**config.mk**
```make
export PLATFORM = ihp-sg13g2
export DESIGN_NAME = hazard_ctrl
export DESIGN_NICKNAME = d
export VERILOG_FILES = /design/src/rtl/hazard_ctrl_pkg.sv /design/src/rtl/hazard_ctrl_loaduse_detect.sv /design/src/rtl/hazard_ctrl.sv
export SDC_FILE = /design/constraint.sdc
export NUM_CORES = 1
export LEC_CHECK = 0
export ABC_CLOCK_PERIOD_IN_PS = 2600
export BUFFER_PORTS_ARGS = -buffer_cell sg13g2_buf_2
export CAP_MARGIN = 20
export CORE_AREA = 20 20 83 86
export DETAILED_ROUTE_END_ITERATION = 8
export DIE_AREA = 0 0 103 106
export PLACE_DENSITY = 0.82
export SLEW_MARGIN = 15
export SYNTH_ARGS = -nofsm -noshare
export SYNTH_HDL_FRONTEND = slang
export SYNTH_SLANG_ARGS = --single-unit
export TNS_END_PERCENT = 50
```
**constraint.sdc**
```tcl
create_clock -name clk -period 2.6 [get_ports clk]
set_input_delay 0.52 -clock clk [delete_from_list [all_inputs] [get_ports clk]]
set_output_delay 0.52 -clock clk [all_outputs]
set_load 0.05 [all_outputs]
```
**src/rtl/hazard_ctrl_pkg.sv**
```systemverilog
// Shared widths and FSM state encoding for the pipeline hazard/stall controller.
package defines;
   localparam int N        = 32;
   localparam int REG_AW   = 5;
   localparam int MC_CNT_W = 4;

   typedef enum logic [1:0] {
      RUN  = 2'd0,
      MC   = 2'd1,
      HALT = 2'd2,
      STEP = 2'd3
   } hz_state_t;
endpackage

```
**src/rtl/hazard_ctrl_loaduse_detect.sv**
```systemverilog
// Combinational load-use compare: a load in EX whose destination feeds a
// source register actually read by the instruction in ID.
module loaduse_detect (
   input  logic [defines::REG_AW-1:0] id_rs1,
   input  logic [defines::REG_AW-1:0] id_rs2,
   input  logic                       id_use_rs1,
   input  logic                       id_use_rs2,
   input  logic [defines::REG_AW-1:0] ex_rd,
   input  logic                       ex_mem_read,
   output logic                       hazard
);
   import defines::*;

   logic rs1Hit;
   logic rs2Hit;

   assign rs1Hit = id_use_rs1 && (id_rs1 == ex_rd);
   assign rs2Hit = id_use_rs2 && (id_rs2 == ex_rd);

   // x0 is hard-wired to zero, so a load targeting it never creates a dependency.
   assign hazard = ex_mem_read && (ex_rd != '0) && (rs1Hit || rs2Hit);
endmodule

```
**src/rtl/hazard_ctrl.sv**
```systemverilog
// Pipeline hazard and stall controller: redirect, multi-cycle EX, load-use and
// debug halt arbitration. Debug halt/step is built only with HAZARD_CTRL_DEBUG_EN.
module hazard_ctrl #(
   parameter int N      = defines::N,
   parameter int MC_LAT = 4
) (
   input  logic                       clk,
   input  logic                       rst,
   input  logic [defines::REG_AW-1:0] id_rs1,
   input  logic [defines::REG_AW-1:0] id_rs2,
   input  logic                       id_use_rs1,
   input  logic                       id_use_rs2,
   input  logic [defines::REG_AW-1:0] ex_rd,
   input  logic                       ex_mem_read,
   input  logic                       ex_mc_start,
   input  logic                       ex_br_taken,
   input  logic [N-1:0]               ex_br_offset,
`ifdef HAZARD_CTRL_DEBUG_EN
   input  logic                       dbg_halt_req,
   input  logic                       dbg_step,
`endif
   output logic                       pc_freeze,
   output logic                       br_taken,
   output logic [N-1:0]               br_offset,
   output logic                       ifid_freeze,
   output logic                       ifid_flush,
   output logic                       idex_bubble,
   output logic                       ex_hold,
   output logic                       mc_busy,
   output logic                       dbg_halted
);
   import defines::*;

   // The start cycle is the first stall cycle, so MC itself lasts MC_LAT-2 cycles.
   localparam logic [MC_CNT_W-1:0] MC_LOAD   = MC_CNT_W'(MC_LAT - 2);
   localparam bit                  MC_STALLS = (MC_LAT > 2);

   hz_state_t            state;
   logic [MC_CNT_W-1:0]  mcCnt;
   logic                 mcBusyQ;
   logic                 loadUse;
   logic                 runLike;
   logic                 startMc;
`ifdef HAZARD_CTRL_DEBUG_EN
   logic                 haltedQ;
   logic                 enterHalt;
`endif

   loaduse_detect uLoadUse (
      .id_rs1      (id_rs1),
      .id_rs2      (id_rs2),
      .id_use_rs1  (id_use_rs1),
      .id_use_rs2  (id_use_rs2),
      .ex_rd       (ex_rd),
      .ex_mem_read (ex_mem_read),
      .hazard      (loadUse)
   );

`ifdef HAZARD_CTRL_DEBUG_EN
   assign runLike = (state == RUN) || (state == STEP);
`else
   assign runLike = (state == RUN);
`endif

   always_comb begin
      // NOTE: every output gets a default first so no path can infer a latch.
      pc_freeze   = 1'b0;
      br_taken    = 1'b0;
      br_offset   = '0;
      ifid_freeze = 1'b0;
      ifid_flush  = 1'b0;
      idex_bubble = 1'b0;
      ex_hold     = 1'b0;
      startMc     = 1'b0;
`ifdef HAZARD_CTRL_DEBUG_EN
      enterHalt   = 1'b0;
`endif
      if (!rst) begin
         if (runLike) begin
            // Only the highest-priority event is acted on this cycle.
            if (ex_br_taken) begin
               br_taken    = 1'b1;
               br_offset   = ex_br_offset;
               ifid_flush  = 1'b1;
               idex_bubble = 1'b1;
            end else if (ex_mc_start) begin
               pc_freeze   = 1'b1;
               ifid_freeze = 1'b1;
               idex_bubble = 1'b1;
               ex_hold     = 1'b1;
               startMc     = 1'b1;
            end else if (loadUse) begin
               pc_freeze   = 1'b1;
               ifid_freeze = 1'b1;
               idex_bubble = 1'b1;
`ifdef HAZARD_CTRL_DEBUG_EN
            end else if (dbg_halt_req && (state == RUN)) begin
               pc_freeze   = 1'b1;
               ifid_freeze = 1'b1;
               idex_bubble = 1'b1;
               enterHalt   = 1'b1;
`endif
            end
         end else if (state == MC) begin
            pc_freeze   = 1'b1;
            ifid_freeze = 1'b1;
            idex_bubble = 1'b1;
            ex_hold     = 1'b1;
`ifdef HAZARD_CTRL_DEBUG_EN
         end else if (state == HALT) begin
            pc_freeze   = 1'b1;
            ifid_freeze = 1'b1;
            idex_bubble = 1'b1;
`endif
         end
      end
   end

   // NOTE: state registers use non-blocking assignments so every flop samples pre-edge values.
   always_ff @(posedge clk) begin
      if (rst) begin
         state   <= RUN;
         mcCnt   <= '0;
         mcBusyQ <= 1'b0;
`ifdef HAZARD_CTRL_DEBUG_EN
         haltedQ <= 1'b0;
`endif
      end else begin
         case (state)
            RUN: begin
               if (startMc) begin
                  mcCnt <= MC_LOAD;
                  if (MC_STALLS) begin
                     state   <= MC;
                     mcBusyQ <= 1'b1;
                  end
`ifdef HAZARD_CTRL_DEBUG_EN
               end else if (enterHalt) begin
                  state   <= HALT;
                  haltedQ <= 1'b1;
`endif
               end
            end
            MC: begin
               mcCnt <= mcCnt - 1'b1;
               if (mcCnt == MC_CNT_W'(1)) begin
                  state   <= RUN;
                  mcBusyQ <= 1'b0;
               end
            end
`ifdef HAZARD_CTRL_DEBUG_EN
            HALT: begin
               if (!dbg_halt_req) begin
                  state   <= RUN;
                  haltedQ <= 1'b0;
               end else if (dbg_step) begin
                  state   <= STEP;
                  haltedQ <= 1'b0;
               end
            end
            STEP: begin
               // A multi-cycle op started while stepping finishes in MC, then RUN re-halts.
               if (startMc) begin
                  mcCnt <= MC_LOAD;
               end
               if (startMc && MC_STALLS) begin
                  state   <= MC;
                  mcBusyQ <= 1'b1;
               end else begin
                  state   <= HALT;
                  haltedQ <= 1'b1;
               end
            end
`endif
            default: begin
               state   <= RUN;
               mcCnt   <= '0;
               mcBusyQ <= 1'b0;
            end
         endcase
      end
   end

   assign mc_busy = mcBusyQ && !rst;
`ifdef HAZARD_CTRL_DEBUG_EN
   assign dbg_halted = haltedQ && !rst;
`else
   assign dbg_halted = 1'b0;
`endif
endmodule

```
=== After elaboration in Yosys (flattened, before gate mapping) ===
Index checks and enable logic that the tools add are counted.

* Bits in registers: 7
* Output and inout port bits: 40
* Word-level logic and storage cells: 49

* Add/sub/neg operators: 1
* Equality and inequality tests: 6
* Mux-type cells: 29
* Reductions and logical operators: 10

{| class="wikitable"
|+ Operators with widths
! cell !! number
|-
| 32-bit 2-to-1 mux || 3
|-
| 1-bit 2-to-1 mux || 20
|-
| 5-bit equality test || 2
|-
| 4-bit case mux with 2 select lines || 1
|-
| 1-bit logical AND || 5
|-
| 5-bit nonzero test || 1
|-
| 4-bit by 1-bit equality test with 1-bit output (second input constant) || 1
|-
| 2-bit 2-to-1 mux || 2
|-
| 4-bit 2-to-1 mux || 1
|-
| 2-bit by 1-bit != test with 1-bit output (second input constant) || 2
|-
| 2-bit case mux with 2 select lines || 1
|-
| 4-bit by 1-bit subtractor with 4-bit output (second input constant) || 1
|-
| 2-bit by 1-bit equality test with 1-bit output (second input constant) || 1
|-
| 2-bit zero test || 1
|-
| 1-bit case mux with 2 select lines || 1
|-
| 2-bit AND reduction || 1
|-
| 1-bit zero test || 1
|-
| 1-bit logical OR || 1
|}

=== Depth between registers and ports, before layout ===
Gate-level depths: netlist of run 1.

* Depth in word-level cells: 9
* Mapped depth: 5
* Gate-level depth less buffers: 4

=== Hierarchy ===
Synthesis of run 1 repeated with hierarchy kept, for this count alone.

* Cells, all modules: 95
* Area total of the unflattened synthesis: 1143.0 um^2

{| class="wikitable"
|+ By module, submodules not included
! module !! instances !! cells each !! area each (um^2)
|-
| hazard_ctrl || 1 || 78 || 901.7
|-
| loaduse_detect || 1 || 17 || 241.3
|}

=== Worst setup path before layout of run 1 ===
No wires, ideal clock.

* Path type: input-to-output
* Start point: in ex_rd[0] in the netlist's numbering
* End point: out pc_freeze
* Data arrival time: 1.616 ns
* Data required time: 2.080 ns
* Path slack: 0.464 ns
* Stages: 5
* Buffers on the path: 1
* Cells stage by stage: xor2_1 -> nor4_1 -> a22oi_1 -> o21ai_1 -> buf_1

* Word-level cells in the longest chain between the ends: 9
* Elaborated cells between the ends (all ways): 13
* Those cells by class: eq/ne: 2; mux: 5; reduce/logical: 6

{| class="wikitable"
|+ Ends and longest elaborated chain
! what !! line !! RTL
|-
| from (decl) || hazard_ctrl.sv:13 || <nowiki>input logic [defines::REG_AW-1:0] ex_rd,</nowiki>
|-
| 5-bit equality test, on equally long branches || hazard_ctrl_loaduse_detect.sv:17, hazard_ctrl_loaduse_detect.sv:18 ||
|-
| 1-bit logical AND, on equally long branches || hazard_ctrl_loaduse_detect.sv:17, hazard_ctrl_loaduse_detect.sv:18 ||
|-
| 1-bit logical OR || hazard_ctrl_loaduse_detect.sv:21 || <nowiki>assign hazard = ex_mem_read && (ex_rd != '0) && (rs1Hit || rs2Hit);</nowiki>
|-
| 1-bit logical AND (*) || hazard_ctrl_loaduse_detect.sv:21 ||
|-
| 1-bit 2-to-1 mux (*) (5 in series) || - ||
|-
| to (decl) || hazard_ctrl.sv:22 || <nowiki>output logic pc_freeze,</nowiki>
|}

Mark *: on every way between the ends. The rest lies on a longest branch, timed or not.

=== Final worst setup path of run 1 ===
* Start point: in ex_br_taken
* End point: out br_offset[23]

* Word-level cells in the longest chain between the ends: 3

{| class="wikitable"
|+ Ends and longest elaborated chain
! what !! line !! RTL
|-
| from (decl) || hazard_ctrl.sv:16 || <nowiki>input logic ex_br_taken,</nowiki>
|-
| 32-bit 2-to-1 mux || hazard_ctrl.sv:81 || <nowiki>if (ex_br_taken) begin</nowiki>
|-
| 32-bit 2-to-1 mux || hazard_ctrl.sv:79 || <nowiki>if (runLike) begin</nowiki>
|-
| 32-bit 2-to-1 mux || hazard_ctrl.sv:78 || <nowiki>if (!rst) begin</nowiki>
|-
| to (decl) || hazard_ctrl.sv:24 || <nowiki>output logic [N-1:0] br_offset,</nowiki>
|}

Every way passes these cells.

==> summary.txt, run 1 <==
Leak -> 122 nW
Max Slew Vio Count -> 0
Final hold viol count -> 0
Grt ovf -> 0
Tap cells -> 0
Reg2reg path depth -> 4
DR DRC count -> 0
Cells along the critical path -> buf_2 > inv_1 > nor3_2 > buf_1 > buf_1 > and2_1 > buf_2
Top-area cell type share of the netlist area -> 25.3%
Io pins -> 94
Worst Path Arrival -> 1.46 ns
Clock root buffer -> buf_2
Bufs on Longest Clock Path -> 2
Post-DP HPWL -> 4.40 mm
Num rows -> 16
Worst-path fanout max -> 8
Share of cells above drive strength 1 -> 51.0%
Initial DRC Count -> 62
Initial antenna violation count -> 0
Vias -> 892
Power density over the cells -> 149 nW/um^2
Worst reg2reg path startpoint -> mcCnt[0]
Area of the core -> 3770 um^2
Largest net degree at the start of global routing -> 9
Multi-input gate area -> 795 um^2
Die area -> 10900 um^2
Min Tclk post-route -> 1.98 ns
Syn Std Cell Area -> 1220 um^2
Storage cell area -> 245 um^2
Flops & latches, synth -> 5
Initial Utilization -> 32.4%
Delay-heaviest family, CP -> buffers and inverters
Hold Path Sink -> state[0]
Worst clock skew -> 0.00748 ns
Max frequency -> 0.506 GHz
R2R setup slack -> 1.82 ns
TritonCTS buffer count -> 3
CTS Hold Bufs -> 0
Via density -> 4.60
Hold depth -> 1
Area leader, netlist -> and2_1
CP max stage delay -> 0.21 ns
Cells after Synth -> 96
Yosys warns -> 1
Drt first pass iters -> 4
Clock Sinks -> 5
Fill cell total of the finished layout -> 237
CTS resizes -> 0
Levels on crit path -> 7
Global-route usage over all layers -> 6.21%
Clk Latency, worst-skew pair -> 0.15 ns
WL/cell -> 25.0 um
Ranking of synthesized cells by area -> and2_1 25%, dfrbpq_1 20%, xor2_1 12%
IO Port Bufs -> 92
Worst vdd ir -> 0.970 mV
RSZ-0062 raised after global routing -> false
Fin nets -> 249
Post-CTS setup buffer count -> 0
Area Overhead vs Synth -> 65.1%
Class of the worst hold path -> reg -> reg
Hold Crit Start -> state[0]
Final Util -> 53.4%
Status -> completed
Number of H-tree levels -> 1
WP data required -> 2.08 ns
Gp weighted congestion -> 0.611
DIE WIDTH -> 103 um
Yosys cell types -> 26
Fin crit share -> 76.0%
Setup tns final -> 0 ns
CP Buf/Inv Count -> 5
CP endpoint kind -> output port
Antenna viol nets, final -> 0
Vias in the first global route -> 922
CTS clock-pin slew for the worst setup and hold paths -> 0.04 ns
Slowest stage cell, crit path -> nor3_2
Commonest non-fill, non-tap cell in the layout -> buf_2
Max-fanout violation count -> 0
Commonest non-fill, non-tap cells in the layout -> 95 x buf_2, 34 x and2_1, 10 x xor2_1
Die H -> 106 um
Post-synthesis sequential area ratio -> 20.1%
Global-route wire length before repair -> 7.01 mm
Slew HR -> 91.0%
Final setup fails -> 0
CTS tree -> done
Diodes inserted -> 0
Routed WL -> 4.84 mm
Slew at the pin with the worst max-slew slack -> 0.226 ns
Critical R2R Capture -> mcCnt[3]
Max_cap viols -> 0
Mapped Avg Cell Area -> 12.7 um^2
WS Path Type -> in -> out
CP Launch Type -> input port
[worst register-to-register path: cells and delay by family, from the launching register on]
family	cells	stage delay, ns
simple gates	2	0.22
compound gates	1	0.08
xor+xnor	1	0.14
flops	1	0.22
[worst max path at each step]
stage,from,slack [ns],endpoint
floorplan,ex_rd[0],0.46,pc_freeze
global route,ex_br_taken,0.53,br_offset[24]
CTS,ex_br_taken,0.63,br_offset[23]
detailed placement,ex_br_taken,0.62,br_offset[23]
global placement,ex_br_taken,0.68,br_offset[23]
finish,ex_br_taken,0.62,br_offset[23]
[through the flow]
step | power (mW) | cells | worst slack (ns) | hold slack [ns] | cell area (um^2)
after CTS | 0.301 | 194 | 0.626 | 0.340 | 2020
after global routing | 0.317 | 194 | 0.532 | 0.369 | 2020
after detailed placement | 0.256 | 190 | 0.624 | 0.327 | 1980
after global placement | 0.254 | 190 | 0.680 | 0.326 | 1980
final | 0.300 | 194 | 0.624 | 0.336 | 2020
after floorplan | 0.208 | 100 | 0.464 | 0.321 | 1250
[cells in the mapped netlist]
library cell	n
and2_1	34
xor2_1	10
dfrbpq_1	5
buf_1	4
inv_1	4
nor2_1	4
o21ai_1	4
a22oi_1	3
buf_8	3
nor4_1	3
a21oi_1	2
nand2_1	2
nor2b_1	2
nor3_1	2
or2_2	2
xnor2_1	2
a21o_1	1
a221oi_1	1
buf_16	1
nand2b_1	1
nand3_1	1
nor3_2	1
or3_2	1
or4_1	1
tiehi	1
tielo	1
[cell type report]
type                       instances  area share, %
sequential                         5           12.2
timing repair buffer              98           43.6
clock inverter                     1          0.270
multi-input combinational         77           39.4
tie                                6           2.16
clock buffer                       3           1.35
inverter                           4           1.08
[layer usage]
layer	wire length [um]	track usage, %
Metal4	14	0
Metal5	0	0
Metal2	2160	13.8
Metal3	2660	11.4
[where the power goes]
part	total, mW	internal [mW]	switching, mW
Combinational	0.139	0.0570	0.0820
Clock	0.0455	0.0238	0.0216
Sequential	0.116	0.111	0.00444
Total	0.300	0.192	0.108
[state kept, by name, indices dropped and copies added (netlist names)]
name	cells
state	1
mcCnt	4
[cells by family after synthesis]
group                     after synthesis  synth area share (%)
and+or+nand+nor                        54                  41.5
xor gates and xnor gates               12                  14.3
buffers and inverters                  12                  13.7
AOI/OAI and AO/OA                      11                  9.35
DFF                                     5                  20.1
other                                   2                  1.19
Note: power is estimated with default switching activity, not from simulation.
==> run 2, diff against run 1 <==
--- a/config.mk
+++ b/config.mk
@@ -5,13 +5,13 @@
 export SDC_FILE = /design/constraint.sdc
 export NUM_CORES = 1
 export LEC_CHECK = 0
-export ABC_CLOCK_PERIOD_IN_PS = 2600
+export ABC_CLOCK_PERIOD_IN_PS = 1700
 export BUFFER_PORTS_ARGS = -buffer_cell sg13g2_buf_2
 export CAP_MARGIN = 20
 export CORE_AREA = 20 20 83 86
 export DETAILED_ROUTE_END_ITERATION = 8
 export DIE_AREA = 0 0 103 106
-export PLACE_DENSITY = 0.82
+export PLACE_DENSITY = 0.85
 export SLEW_MARGIN = 15
 export SYNTH_ARGS = -nofsm -noshare
 export SYNTH_HDL_FRONTEND = slang
==> constraint.sdc (replaced) <==
create_clock -name clk -period 1.7 [get_ports clk]
set_input_delay 0.34 -clock clk [delete_from_list [all_inputs] [get_ports clk]]
set_output_delay 0.34 -clock clk [all_outputs]
set_load 0.05 [all_outputs]
==> run 2 against run 1 <==
Final cell count rose by 0.52%. First-iteration DRC count rose by 11%. Register-to-register slack got worse by 0.94 ns. Global-route usage fell by 0.25 points. Flip-flop and latch count did not move.
==> summary.txt, run 2 (synthesis gave the netlist of run 1 again) <==
Status -> completed
Leak -> 121 nW
Grt ovf -> 0
Power density over the cells -> 228 nW/um^2
CTS resizes -> 0
Diodes inserted -> 0
Worst-path fanout max -> 3
Number of H-tree levels -> 1
Metal3 WL -> 2.74 mm
DIE WIDTH -> 103 um
Initial DRC Count -> 69
Commonest non-fill, non-tap cells in the layout -> 95 x buf_2, 34 x and2_1, 10 x xor2_1
Io pins -> 94
Clk Latency, worst-skew pair -> 0.15 ns
WL/cell -> 24.6 um
Final setup fails -> 0
RSZ-0062 raised after global routing -> false
WP data required -> 1.36 ns
Final hold viol count -> 0
Die area -> 10900 um^2
Vias -> 908
Switching share of power -> 36.2%
Die H -> 106 um
Num rows -> 16
Max_cap viols -> 0
Min Hold Slack -> 0.373 ns
Tap cells -> 0
Slew at the pin with the worst max-slew slack -> 0.171 ns
Wl on Metal2 -> 2.00 mm
Biggest register -> mcCnt
CTS clock-pin slew for the worst setup and hold paths -> 0.04 ns
Max Slew Vio Count -> 0
Commonest non-fill, non-tap cell in the layout -> buf_2
Largest net degree at the start of global routing -> 9
Slew HR -> 93.2%
TritonCTS buffer count -> 3
Worst reg2reg path startpoint -> state[0]
Antenna viol nets, final -> 0
Clock group share of total power -> 15.2%
Max reg flops -> 4
CP endpoint kind -> output port
Fill cell total of the finished layout -> 238
Min Tclk post-route -> 1.52 ns
Combinational fraction of design power -> 46.5%
Global-route wire length before repair -> 6.75 mm
Storage cell area -> 245 um^2
Initial antenna violation count -> 0
Bufs on Longest Clock Path -> 2
Gp weighted congestion -> 0.628
Fin crit share -> 89.4%
CP Launch Type -> input port
Worst clock skew -> 0.00503 ns
Clock Sinks -> 5
Post-CTS setup buffer count -> 0
Via density -> 4.66
Clock root buffer -> buf_2
Share of cells above drive strength 1 -> 50.8%
IO Port Bufs -> 92
Post-DP HPWL -> 4.37 mm
Fin nets -> 250
Global-route usage over all layers -> 5.96%
P_sw -> 167 uW
Initial Utilization -> 32.4%
Hold Crit Start -> mcCnt[0]
Internal power -> 294 uW
Largest regs -> mcCnt x4, state x1
Sequential share of power -> 38.3%
Area of the core -> 3770 um^2
CTS Hold Bufs -> 0
Overall Power -> 461 uW
Multi-input gate area -> 795 um^2
Vias in the first global route -> 915
DR DRC count -> 0
Drt first pass iters -> 4
Area Overhead vs Synth -> 65.7%
CTS tree -> done
CP Launch Point -> ex_rd[0]
WS Path Type -> in -> out
Worst Path Arrival -> 1.18 ns
Class of the worst hold path -> reg -> reg
Max frequency -> 0.658 GHz
Routed WL -> 4.81 mm
Max-fanout violation count -> 0
Worst vdd ir -> 1.48 mV
DR WL Metal4 -> 63 um
[run 2: layer usage]
metal	global-route usage, %	up-vias	part of all wire, %
Metal1	-	500	-
Metal2	12.5	392	42
Metal3	11.4	16	57
Metal4	0	0	1.3
Metal5	0	-	0
[run 2: path summary, 6_finish.rpt]
path | endpoint | slack [ns] | cells after the start
setup / recovery | ifid_freeze | 0.18 | 6
hold / removal | mcCnt[0] | 0.37 | 2
setup reg to reg | state[0] | 0.88 | 4
hold reg to reg | mcCnt[0] | 0.37 | 2
[run 2: area by class of cell]
| class | count | area share [%] |
|---|---|---|
| clock buffers | 3 | 1.35 |
| clock inverters | 1 | 0.269 |
| inverters | 4 | 1.08 |
| multi-input cells | 77 | 39.3 |
| flip-flops and latches | 5 | 12.1 |
| tie cells | 6 | 2.15 |
| repair buffers | 99 | 43.8 |
[run 2: critical path, cell delays in order]
cell and delay (ns):
buf_2 0.07, xor2_1 0.11, nor4_1 0.19, a22oi_1 0.14, o21ai_1 0.15, buf_2 0.18
[run 2: power groups by stage]
stage / Combinational (mW) / Clock (mW) / Sequential, mW
floorplan: 0.143 / 0 / 0.176
global placement: 0.210 / 0 / 0.178
detailed placement: 0.213 / 0 / 0.179
CTS: 0.214 / 0.0710 / 0.177
global route: 0.228 / 0.0766 / 0.177
finish: 0.214 / 0.0700 / 0.177
[run 2: per-stage QoR]
stage               cell area [um^2]  worst slack (ns)  instances  TNS [ns]  util (%)
floorplan                       1250           -0.0393        100   -0.0393         -
global placement                1990             0.232        191         0      52.7
detailed placement              1990             0.175        191         0      52.7
CTS                             2020             0.175        195         0      53.6
global route                    2020             0.106        195         0      53.6
finish                          2020             0.181        195         0      53.6
==> run 3, diff against run 2 <==
--- a/config.mk
+++ b/config.mk
@@ -11,9 +11,10 @@
 export CORE_AREA = 20 20 83 86
 export DETAILED_ROUTE_END_ITERATION = 8
 export DIE_AREA = 0 0 103 106
-export PLACE_DENSITY = 0.85
+export PLACE_DENSITY = 0.82
 export SLEW_MARGIN = 15
 export SYNTH_ARGS = -nofsm -noshare
 export SYNTH_HDL_FRONTEND = slang
+export SYNTH_HIERARCHICAL = 1
 export SYNTH_SLANG_ARGS = --single-unit
 export TNS_END_PERCENT = 50
==> run 3 against run 2 <==
Critical path depth is 3 higher. Synthesized area is 6.4% lower. Core utilization is 1.7 points higher. Largest cell class unchanged. Highest routed layer unchanged.
==> summary.txt, run 3 <==
Status -> completed
Diodes inserted -> 0
Global-route usage over all layers -> 5.68%
Commonest non-fill, non-tap cell in the layout -> buf_2
Post-DP HPWL -> 4.25 mm
Grt ovf -> 0
XOR/XNOR Fraction of Synth Area -> 12.7%
TritonCTS buffer count -> 3
Die area -> 10900 um^2
Worst clock skew -> 0.00374 ns
Dpl ws -> 0.0728 ns
Metal3 WL -> 2.20 mm
Slew HR -> 91.6%
CP Launch Point -> ex_rd[4]
Drt first pass iters -> 4
CTS tree -> done
Clock root buffer -> buf_2
Area of the core -> 3770 um^2
Final non-filler cell total -> 194
Final setup fails -> 0
Initial DRC Count -> 32
Yosys warns -> 4
Via density -> 4.53
Max reg flops -> 4
Final Util -> 55.3%
WP data required -> 1.36 ns
Antenna viol nets, final -> 0
Clock Sinks -> 5
Gp weighted congestion -> 0.595
Fill cell total of the finished layout -> 241
Class of the worst hold path -> reg -> reg
Post-synthesis sequential area ratio -> 21.4%
Worst Path Arrival -> 1.28 ns
Num rows -> 16
Area after DPL -> 1990 um^2
Ranking of synthesized cells by area -> and2_1 26%, dfrbpq_1 21%, xor2_1 10%
Bufs on Longest Clock Path -> 2
Cells after Synth -> 95
Wl on Metal2 -> 2.43 mm
Main synth FF type -> dfrbpq_1
WL/cell -> 23.9 um
Compound-Gate Fraction of Synth Area -> 10.0%
Mapped Avg Cell Area -> 12.0 um^2
Vias in the first global route -> 908
Max Slew Vio Count -> 0
CTS clock-pin slew for the worst setup and hold paths -> 0.04 ns
Area Overhead vs Synth -> 82.5%
DIE WIDTH -> 103 um
Worst reg2reg path startpoint -> state[0]
Slew at the pin with the worst max-slew slack -> 0.210 ns
Setup tns final -> 0 ns
Largest regs -> mcCnt x4, state x1
Min Hold Slack -> 0.335 ns
Share of cells above drive strength 1 -> 53.6%
Placed cell count -> 189
Initial Utilization -> 30.3%
Overall Power -> 475 uW
Leak -> 118 nW
DR DRC count -> 0
Mux cell area share after synthesis -> 0%
Top cells by count, synth -> 33 x and2_1, 8 x xor2_1, 5 x a21oi_1, 5 x dfrbpq_1, 5 x nor2_1
Final Worst Setup Slack -> 0.0833 ns
DR WL Metal4 -> 13 um
Global-route wire length before repair -> 6.52 mm
IO Port Bufs -> 92
Tap cells -> 0
Top-area cell type share of the netlist area -> 26.2%
RSZ-0062 raised after global routing -> false
Routed WL -> 4.64 mm
Worst vdd ir -> 1.97 mV
CP Launch Type -> input port
Min Tclk post-route -> 1.62 ns
Main combinational cell family by area after synthesis -> simple AND/OR/NAND/NOR gates
Hold Crit Start -> mcCnt[1]
Clk Latency, worst-skew pair -> 0.14 ns
Simple-Gate Fraction of Synth Area -> 48.3%
Syn Std Cell Area -> 1140 um^2
Fin nets -> 249
Final hold viol count -> 0
WS Path Type -> in -> out
Power density over the cells -> 228 nW/um^2
Io pins -> 94
Area leader, netlist -> and2_1
Max_cap viols -> 0
Max-fanout violation count -> 0
Fin crit share -> 95.1%
Commonest non-fill, non-tap cells in the layout -> 94 x buf_2, 33 x and2_1, 8 x xor2_1
Biggest register -> mcCnt
Count leader, synth -> and2_1
Worst-path fanout max -> 3
Number of H-tree levels -> 1
Yosys cell types -> 24
Largest net degree at the start of global routing -> 9
Flops & latches, synth -> 5
Die H -> 106 um
Design Area, Final -> 2090 um^2
Max frequency -> 0.619 GHz
CP endpoint kind -> output port
Initial antenna violation count -> 0
Vias -> 878
run 3: cell types whose count changed after synthesis, moves of 3 or more:
cell | before | now
buf_2 | 0 | 3
nand2b_1 | 1 | 4
a21oi_1 | 2 | 5
nand3_1 | 1 | 4
buf_8 | 3 | 0
run 3: path summary, 6_finish.rpt:
kind | slack [ns] | to | depth (start not counted)
worst min register to register | 0.34 | mcCnt[1] | 2
worst min-delay path | 0.34 | mcCnt[1] | 2
worst max-delay path | 0.08 | pc_freeze | 9
worst max register to register | 0.96 | mcCnt[2] | 3
run 3: critical path: stages:
cell	delay, ns
buf_2	0.07
xor2_1	0.11
nor4_2	0.15
nand3_1	0.12
a21oi_2	0.08
nor2_2	0.05
o21ai_1	0.08
nor2b_2	0.16
buf_8	0.12
run 3: cell families after synthesis:
logic type,Yosys count
AOI/OAI and AO/OA,11
xor gates and xnor gates,10
buffers and inverters,10
DFF,5
other,2
and+or+nand+nor,57
run 3: power breakdown:
group          total [mW]  internal, mW  switching (mW)
Sequential          0.180         0.174         0.00595
Combinational       0.230        0.0963           0.134
Clock              0.0660        0.0363          0.0295
run 3: per-layer routing:
layer	global-route usage (%)	part of all wire, %	vias to the layer above
Metal1	-	-	497
Metal2	13.6	52	377
Metal3	9.68	47	4
Metal4	0	0.28	0
Metal5	0	0	-
run 3: area by class of cell:
| cell class | count | area (um^2) | area share, % |
|---|---|---|---|
| Clock buffer | 3 | 27.2 | 1.30 |
| Clock inverter | 1 | 5.44 | 0.261 |
| Inverter | 3 | 16.3 | 0.783 |
| Multi-Input combinational cell | 78 | 824 | 39.5 |
| Sequential cell | 5 | 245 | 11.7 |
| Tie cell | 6 | 43.5 | 2.09 |
| Timing Repair Buffer | 98 | 925 | 44.3 |
run 3: what timing repair did:
| item | 4_1_cts | 5_1_grt |
|---|---|---|
| hold buffers | 0 | 0 |
| endpoints found under the setup margin | 0 | 2 |
| resized for setup | 0 | 7 |
| setup buffers | 0 | 1 |
| hold endpoints to repair | 0 | 0 |
